`config.mk`:
```
export PLATFORM = ihp-sg13g2
export DESIGN_NAME = serializer_tx
export DESIGN_NICKNAME = d
export VERILOG_FILES = /design/src/rtl/serializer_tx.sv
export SDC_FILE = /design/constraint.sdc
export NUM_CORES = 1
export LEC_CHECK = 0
export BUFFER_PORTS_ARGS = -buffer_cell sg13g2_buf_2
export CELL_PAD_IN_SITES_DETAIL_PLACEMENT = 2
export CELL_PAD_IN_SITES_GLOBAL_PLACEMENT = 2
export CORE_MARGIN = 20
export CORE_UTILIZATION = 38
export CTS_CLUSTER_SIZE = 7
export DETAILED_ROUTE_END_ITERATION = 10
export GPL_ROUTABILITY_DRIVEN = 0
export PLACE_DENSITY = 0.79
export SYNTH_ARGS = -nofsm -noshare
export SYNTH_HDL_FRONTEND = slang
export SYNTH_SLANG_ARGS = --single-unit
```
`constraint.sdc`:
```
create_clock -name clock -period 1.6 [get_ports clock]
set_clock_uncertainty 0.15 [all_clocks]
set_input_delay 0.32 -clock clock [delete_from_list [all_inputs] [get_ports clock]]
set_output_delay 0.32 -clock clock [all_outputs]
set_load 0.02 [all_outputs]
```
`src/rtl/serializer_tx.sv`:
```
// Byte-queue to serial-line transmitter: pops one byte per word and sends it LSB-first with a
// write strobe per bit. Define SERIALIZER_PARITY_EN to append an even-parity bit after bit 7.
module serializer_tx #(
    parameter int HIGH_CYCLES = 10,
    parameter int LOW_CYCLES  = 10,
    parameter int GAP_CYCLES  = 30
) (
    input  logic       clock,
    input  logic       reset,
    input  logic [7:0] data_in,
    input  logic [3:0] len_in,
    output logic       dequeue_out,
    input  logic       status_in,
    output logic       data_out,
    output logic       write_out,
    output logic       busy_out
);

`ifdef SERIALIZER_PARITY_EN
    localparam int         SW       = 8;
    localparam logic [3:0] LAST_IDX = 4'd8;
`else
    localparam int         SW       = 7;
    localparam logic [3:0] LAST_IDX = 4'd7;
`endif

    localparam int M1   = (HIGH_CYCLES > LOW_CYCLES) ? HIGH_CYCLES : LOW_CYCLES;
    localparam int TMAX = (M1 > GAP_CYCLES) ? M1 : GAP_CYCLES;
    localparam int TW   = $clog2(TMAX + 1);

    localparam logic [TW-1:0] HI_LAST  = TW'(HIGH_CYCLES - 1);
    localparam logic [TW-1:0] LO_LAST  = TW'(LOW_CYCLES - 1);
    localparam logic [TW-1:0] GAP_LAST = TW'(GAP_CYCLES - 1);

    typedef enum logic [1:0] {IDLE, BIT_HIGH, BIT_LOW, GAP} state_t;

    state_t        state, state_n;
    logic [TW-1:0] timer, timer_n;
    logic [3:0]    index, index_n;
    // Holds only the bits still to be sent; bit 0 goes out at the next advance.
    logic [SW-1:0] shreg, shreg_n;
    logic          data_n, write_n, deq_n;

    assign busy_out = (state != IDLE);

    always_ff @(posedge clock) begin
        if (reset) begin
            state       <= IDLE;
            timer       <= '0;
            index       <= 4'd0;
            data_out    <= 1'b0;
            write_out   <= 1'b0;
            dequeue_out <= 1'b0;
        end else begin
            state       <= state_n;
            timer       <= timer_n;
            index       <= index_n;
            data_out    <= data_n;
            write_out   <= write_n;
            dequeue_out <= deq_n;
        end
    end

    always_ff @(posedge clock) begin
        shreg <= shreg_n;
    end

    always_comb begin
        state_n = state;
        timer_n = timer;
        index_n = index;
        shreg_n = shreg;
        data_n  = data_out;
        write_n = write_out;
        deq_n   = 1'b0;

        case (state)
            IDLE: begin
                timer_n = '0;
                data_n  = 1'b0;
                write_n = 1'b0;
                if (status_in && (len_in != 4'd0)) begin
                    state_n = BIT_HIGH;
                    index_n = 4'd0;
`ifdef SERIALIZER_PARITY_EN
                    shreg_n = {^data_in, data_in[7:1]};
`else
                    shreg_n = data_in[7:1];
`endif
                    data_n  = data_in[0];
                    write_n = 1'b1;
                    deq_n   = 1'b1;
                end
            end

            BIT_HIGH: begin
                if (timer == HI_LAST) begin
                    timer_n = '0;
                    write_n = 1'b0;
                    state_n = BIT_LOW;
                end else begin
                    timer_n = timer + TW'(1);
                end
            end

            BIT_LOW: begin
                if (timer == LO_LAST) begin
                    timer_n = '0;
                    if (index != LAST_IDX) begin
                        index_n = index + 4'd1;
                        data_n  = shreg[0];
                        shreg_n = shreg >> 1;
                        write_n = 1'b1;
                        state_n = BIT_HIGH;
                    end else begin
                        data_n  = 1'b0;
                        state_n = (GAP_CYCLES == 0) ? IDLE : GAP;
                    end
                end else begin
                    timer_n = timer + TW'(1);
                end
            end

            GAP: begin
                if (timer == GAP_LAST) begin
                    timer_n = '0;
                    state_n = IDLE;
                end else begin
                    timer_n = timer + TW'(1);
                end
            end

            default: begin
                state_n = IDLE;
            end
        endcase
    end

endmodule
```
==> impl_metrics.yaml, run 1 <==
status:
  outcome: "complete, no violations"
die:
  start_util_pct: 40.06
  die_h_microns: 115.5
  rows: 19
  die_x_microns: 115.5
  tapcell.inserted: 0
  core-area_sq_mm: 0.005412
  die_area_sq_mm: 0.01335
  ios: 19
timing:
  slew-limit-headroom_pct: 90.10
  maxClockFrequency_ghz: 0.6760
  setup_ws_ps: 120.8
  finalSetupViolCount: 0
  finalSetupTns_ps: 0
  slew_violations: 0
  hold_viol: 0
  min_period_ps: 1479
  grt_setup_unrepaired: "no"
  worstMarginPinSlew_ps: 248.3
  finalCritPeriodShare_pct: 92.45
  drv_fanout: 0
drt:
  viasPerCell: 5.590
  drt-pass1-iter-count: 4
  top_layer_used: "Metal4"
  via_count: 995
  wl_per_cell_microns: 24.95
  wl_metal2_microns: 2646
  dr_wl_metal3_microns: 1765
  routed_wl_microns: 4441
  dr_wl_metal4_microns: 29
  drtIter0Drc: 46
  drc: 0
  drtAntennaViolNets: 0
cts:
  clkLatencyLatePin_ps: 200
  clock-root-buffer: "buf_4"
  h-tree-depth: 2
  cts_tree: "done"
  cts.path.max_buffers: 2
  cts_setup_buffers: 0
  cts.sinks: 21
  clk_pin_slew_ps: 40
  cts_buffers: 5
synth:
  synth_top_cell_by_area: "dfrbpq_1"
  ys_types: 28
  synthCells: 128
  ys.warnings.count: 1
  synth_flop_cell: "dfrbpq_1"
  syn-cell-area_sq_mm: 0.002168
  synth_seq_area_share_pct: 47.45
  avgSynthCellArea_sq_um: 16.94
  synthTopCellsByArea: "dfrbpq_1 47%, mux2_1 10%, nor2_1 4.4%"
  yosysTopAreaCellShare_pct: 47.45
  ys_ff_latch: 21
cells_and_area:
  drive_above_1_share_pct: 14.61
  design_area_sq_mm: 0.002542
  nets: 192
  final_cell_mix: "21 x dfrbpq_1, 21 x tiehi, 20 x buf_2"
  fill_cells: 364
  area_growth_syn_to_layout_pct: 17.24
  n_antenna_cell: 0
global_route:
  grtUsageTotal_pct: 4.842
  grt_pass1_wl_microns: 7142
  grt_pass1_vias: 1128
  grt_start_max_net_pins: 9
  grt-ovfl-total: 0
  antenna_found_initial: 0
setup_path:
  ff2ff_setup_slack_ps: 120
  cp.required_ps: 1530
  start_kind: "flip-flop"
  endpoint_kind: "flip-flop"
  crit_type: "reg2reg"
  cp_data_arrival_time_ps: 1400
  worstPathMaxFanout: 6
job:
  cap_violations: 0
pwr:
  power_w: 0.001209
  ir_drop_mv: 1.944
  p_leak_nw: 183.7
  p_per_area_mw_per_mm2: 475.5
placement:
  dpl.hpwl_microns: 3479
  dp_slack_ps: 79.59
  port_buffers: 18
  placed_cell_area_sq_mm: 0.002449
worst_hold_path:
  hp-class: "in2reg"
through the flow:
| step | util, % | hold WS (ps) | std cells |
|---|---|---|---|
| after detailed placement | 45.26 | 145.7 | 170 |
| after CTS | 46.90 | 138.4 | 178 |
| after global routing | 46.97 | 142.7 | 178 |
| final | 46.97 | 138.8 | 178 |
| after floorplan | - | 114.2 | 148 |
| after global placement | 45.26 | 136.5 | 170 |
sequential cells by signal (all words and copies together) (netlist names):
signal and count:
dequeue_out 1, timer 5, write_out 1, index 4, data_out 1, shreg 7
state 2
timing repair:
action | 4_1_cts | 5_1_grt
hold buffers | 0 | 0
gates resized for setup | 0 | 2
endpoints found under the setup margin | 0 | 8
final cells by class:
type                       instances  area, sq um  share of cell area, %
clock buffer                       5        72.58                  2.855
tie                               21        152.4                  5.996
multi-input combinational         93        994.3                  39.11
timing repair buffer              28        239.5                  9.422
sequential                        21         1029                  40.47
inverter                           7        38.10                  1.499
clock inverter                     3        16.33                 0.6424
routing by layer:
| layer | vias to the layer above | GRT usage [%] |
|---|---|---|
| Metal4 | 0 | 0 |
| Metal3 | 2 | 7.034 |
| Metal2 | 456 | 13.13 |
| Metal5 | - | 0 |
| Metal1 | 537 | - |
cell families (layout without fill, tap and decap cells):
kind of cell | after synthesis | after routing | synth area share, %
XOR/XNOR | 4 | 4 | 2.678
AND/OR/NAND/NOR | 51 | 51 | 20.75
AO/OA/AOI/OAI | 25 | 25 | 11.46
flip-flops | 21 | 21 | 47.45
buffers and inverters | 13 | 43 | 6.360
multiplexers | 13 | 13 | 10.96
other | 1 | 21 | 0.3347
worst max-delay path: stages (launching register included):
cell and delay [ps]:
dfrbpq_1 240, nand3b_1 140, or4_1 200, a221oi_1 220, buf_2 160, mux2_2 190
nor2_1 60
path summary, 6_finish.rpt:
path | start | cells after the start | to
max | timer[0] | 6 | index[0]
min | data_in[7] | 3 | shreg[6]
max reg2reg | timer[0] | 6 | index[0]
min reg2reg | index[3] | 2 | index[3]
Yosys cell counts, types with 3 or more instances:
library cell,number
inv_1,7
nand2b_1,6
nor2_1,13
nand2_1,7
o21ai_1,10
mux2_1,12
or2_1,3
nand3_1,3
buf_8,3
dfrbpq_1,21
nor2b_1,4
a21oi_1,9
nor3_1,7
report_power, final:
part,total [W],switching (W),internal (W)
clock network,0.000258,0.000137,0.000121
logic,0.000147,0.0000730,0.0000738
registers,0.000804,0.0000225,0.000781
(Power assumes the default switching activity.)
==> inputs of run 2 (changes only) <==
- clock period: 1.6 -> 1.59 ns (I/O delays scaled with it)
==> impl_metrics.yaml, run 2 (synthesis results as in run 1) <==
timing:
  finalCritPeriodShare_pct: 91.07
  finalSetupViolCount: 0
  grt_setup_unrepaired: "no"
  hold_viol: 0
  min_period_ps: 1448
  slew_violations: 0
  worstMarginPinSlew_ps: 258.4
  slew-limit-headroom_pct: 89.70
  drv_fanout: 0
  finalSetupTns_ps: 0
  maxClockFrequency_ghz: 0.6906
setup_path:
  ff2ff_setup_slack_ps: 140
  cp_top_family: "simple AND/OR/NAND/NOR gates"
  cp_slowest_cell: "dfrbpq_1"
  worstReg2RegStart: "state[1]"
  cp_cell_sequence: "inv_1, or4_1, a221oi_1, buf_1, mux2_2, nor2_1"
  cp_data_arrival_time_ps: 1370
  critical_path_buf_inv_count: 2
  r2r_cells: 6
  start_kind: "flip-flop"
  rr_endpoint: "index[0]"
  cp_slowest_stage_delay_ps: 260
  worstPathMaxFanout: 7
  endpoint_kind: "flip-flop"
  crit_type: "reg2reg"
  cp.required_ps: 1510
drt:
  via_count: 1010
  drtIter0Drc: 64
  drtAntennaViolNets: 0
  routed_wl_microns: 4581
  wl_per_cell_microns: 25.59
  viasPerCell: 5.642
  drc: 0
  drt-pass1-iter-count: 4
cts:
  clk_pin_slew_ps: 40
  clock-root-buffer: "buf_4"
  cts_setup_buffers: 0
  clkLatencyLatePin_ps: 200
  cts.sinks: 21
  cts_buffers: 5
  cts.path.max_buffers: 2
  h-tree-depth: 2
  cts_tree: "done"
placement:
  dpl.hpwl_microns: 3572
  port_buffers: 18
  placed_cell_area_sq_mm: 0.002457
die:
  start_util_pct: 40.06
  rows: 19
  die_h_microns: 115.5
  ios: 19
  tapcell.inserted: 0
  die_x_microns: 115.5
  die_area_sq_mm: 0.01335
  core-area_sq_mm: 0.005412
worst_hold_path:
  hp-class: "in2reg"
  holdPathEnd: "index[0]"
  hold_path_depth: 2
  holdCritStartpoint: "reset"
cells_and_area:
  reg_top3: "shreg: 7 flops, timer: 5 flops, index: 4 flops"
  nets: 193
  area_growth_syn_to_layout_pct: 17.49
  final_cell_mix: "21 x dfrbpq_1, 21 x tiehi, 19 x buf_2"
  design_area_sq_mm: 0.002547
  n_antenna_cell: 0
  largest_reg_flops: 7
  largest_register: "shreg"
  drive_above_1_share_pct: 13.97
global_route:
  grtUsageTotal_pct: 5.001
  grt_start_max_net_pins: 9
  antenna_found_initial: 0
  grt-ovfl-total: 0
  grt_pass1_wl_microns: 7408
  grt_pass1_vias: 1148
status:
  outcome: "complete, no violations"
pwr:
  p_per_area_mw_per_mm2: 476.6
  ir_drop_mv: 4.860
  p_leak_nw: 182.2
job:
  cap_violations: 0
==> run 2: cell types whose count changed in the layout (fill, tap and decap cells not counted), sizes merged <==
cell,delta
buf,+1
==> run 2: layout make-up <==
class,instances,area (sq um)
multi-input combinational,93,994.3
timing repair buffer,29,244.9
clock buffer,5,72.58
sequential,21,1029
fill,370,2865
clock inverter,3,16.33
tie,21,152.4
inverter,7,38.10
==> run 2: through the flow <==
stage / cells / utilization (%) / power [W] / hold slack [ps] / setup slack, ps
2_1_floorplan: 148 / - / 0.0009241 / 114.2 / 148.3
3_3_place_gp: 171 / 45.39 / 0.0009576 / 119.5 / 152.4
3_5_place_dp: 171 / 45.39 / 0.0009671 / 118.9 / 129.4
4_1_cts: 179 / 47.03 / 0.001220 / 135.8 / 115.5
5_1_grt: 179 / 47.07 / 0.001260 / 134.6 / 15.57
6_report: 179 / 47.07 / 0.001214 / 138.4 / 142.0
==> run 2: how the worst max path moves through the flow <==
stage                        start       end  slack [ps]  cells past startpoint
after floorplan           timer[0]  shreg[5]         150                      6
after global placement    state[1]  shreg[0]         150                      5
after detailed placement  state[1]  shreg[0]         130                      5
after CTS                 state[1]  shreg[0]         120                      5
after global routing      timer[1]  index[0]          20                      6
final                     state[1]  index[0]         140                      6
==> run 2: worst reg2reg max path, stage by stage, from the launching register on <==
cell and delay (ps):
dfrbpq_1 260, inv_1 80, or4_1 220, a221oi_1 200, buf_1 170, mux2_2 200
nor2_1 60
==> run 2: metal layers <==
layer,vias up,track usage (%),wire length [microns]
Metal3,18,7.113,1712
Metal5,-,0,0
Metal4,0,0,92
Metal2,451,13.77,2776
Metal1,541,-,-
==> run 2: what timing repair did <==
item                                    4_1_cts  5_1_grt
hold buffers                                  0        0
gates resized for setup                       0        1
endpoints found under the setup margin        0        6
==> run 2: power breakdown <==
part           internal (W)  switching (W)  total [W]
sequential         0.000786      0.0000230   0.000809
combinational     0.0000744      0.0000756   0.000150
clock              0.000122       0.000133   0.000255
==> inputs of run 3 (changes only) <==
- PLACE_DENSITY: 0.79 -> 0.83
- RECOVER_POWER: not set -> 50
==> impl_metrics.yaml, run 3 (synthesis results as in run 1) <==
die:
  die_h_microns: 115.5
  tapcell.inserted: 0
  die_x_microns: 115.5
  rows: 19
  core-area_sq_mm: 0.005412
  ios: 19
  start_util_pct: 40.06
  die_area_sq_mm: 0.01335
timing:
  hold_viol: 0
  drv_fanout: 0
  worstMarginPinSlew_ps: 238.0
  setup_ws_ps: 102.0
  finalSetupTns_ps: 0
  finalSetupViolCount: 0
  min_period_ps: 1488
  slew-limit-headroom_pct: 90.51
  finalCritPeriodShare_pct: 93.58
  grt_setup_unrepaired: "no"
  slew_violations: 0
  maxClockFrequency_ghz: 0.6721
pwr:
  p_leak_nw: 183.8
  power_w: 0.001209
  ir_drop_mv: 2.593
  p_per_area_mw_per_mm2: 477.6
cells_and_area:
  drive_above_1_share_pct: 12.99
  reg_top3: "shreg: 7 flops, timer: 5 flops, index: 4 flops"
  n_antenna_cell: 0
  largest_register: "shreg"
  area_growth_syn_to_layout_pct: 16.74
  design_area_sq_mm: 0.002531
  final_cell_mix: "21 x dfrbpq_1, 21 x tiehi, 16 x buf_2"
  fill_cells: 370
  largest_reg_flops: 7
  fin_util_pct: 46.77
  nets: 191
cts:
  clk_pin_slew_ps: 40
  clkLatencyLatePin_ps: 190
  cts_tree: "done"
  clock-root-buffer: "buf_4"
  cts.sinks: 21
  h-tree-depth: 2
  post_cts_resized: 0
  cts.path.max_buffers: 2
  hold_buffers: 0
  cts_buffers: 5
  cts_setup_buffers: 0
setup_path:
  cp_data_arrival_time_ps: 1410
  r2r_cells: 6
  start_kind: "flip-flop"
  crit_type: "reg2reg"
  worstReg2RegStart: "timer[0]"
  ff2ff_setup_slack_ps: 100
  rr_endpoint: "index[0]"
  worstPathMaxFanout: 6
  endpoint_kind: "flip-flop"
  cp.required_ps: 1510
worst_hold_path:
  holdPathEnd: "shreg[6]"
  holdCritStartpoint: "data_in[7]"
  hp-class: "in2reg"
  hold_path_depth: 3
drt:
  drtIter0Drc: 53
  top_layer_used: "Metal4"
  drt-pass1-iter-count: 4
  routed_wl_microns: 4415
  via_count: 987
  dr_wl_metal3_microns: 1803
  drtAntennaViolNets: 0
  dr_wl_metal4_microns: 9
  wl_per_cell_microns: 24.94
  drc: 0
  viasPerCell: 5.576
  wl_metal2_microns: 2602
placement:
  dp_slack_ps: 79.29
  dpl.hpwl_microns: 3449
  port_buffers: 18
  placed_cell_area_sq_mm: 0.002442
job:
  cap_violations: 0
global_route:
  grt_pass1_wl_microns: 7272
  grtUsageTotal_pct: 4.842
  antenna_found_initial: 0
  grt-ovfl-total: 0
  grt_pass1_vias: 1123
  grt_start_max_net_pins: 9
status:
  outcome: "complete, no violations"
==> run 3: cell types whose count changed in the layout (fill, tap and decap cells not counted), sizes merged <==
cell / previous run / this run
buf: 34 / 32
==> run 3: worst max-delay path, cell delays in order (launching register included) <==
cell      delay [ps]
dfrbpq_1         250
nand3b_1         130
or4_1            180
a221oi_1         220
buf_1            180
mux2_2           200
nor2_1            50
==> run 3: worst max path at each step <==
stage,startpoint,to,slack [ps],depth (start not counted)
after floorplan,timer[0],shreg[5],150,6
final,timer[0],index[0],100,6
after global routing,timer[0],index[0],3,6
after global placement,status_in,shreg[2],130,6
after CTS,timer[0],shreg[2],60,5
after detailed placement,timer[0],shreg[2],80,5
==> run 3: routing by layer <==
metal | GRT usage (%) | vias up
Metal5 | 0 | -
Metal4 | 0 | 0
Metal3 | 7.270 | 4
Metal2 | 12.82 | 450
Metal1 | - | 533
==> run 3: power breakdown <==
group	internal [W]	switching, W	total, W
clock	0.000122	0.000127	0.000249
sequential	0.000787	0.0000264	0.000813
combinational	0.0000725	0.0000742	0.000147
total	0.000981	0.000228	0.00121
==> run 3: layout make-up <==
cell class                 count  area [sq um]  area share, %
timing repair buffer          27         225.0          8.889
multi-input combinational     93         997.9          39.43
clock inverter                 3         16.33         0.6452
sequential                    21          1029          40.64
tie                           21         152.4          6.022
inverter                       7         38.10          1.505
clock buffer                   5         72.58          2.867
==> run 3: through the flow <==
stage	cells	hold WS, ps
3_5_place_dp	169	136.5
3_3_place_gp	169	137.4
4_1_cts	177	146.0
2_1_floorplan	148	114.2
6_report	177	152.8
5_1_grt	177	142.3
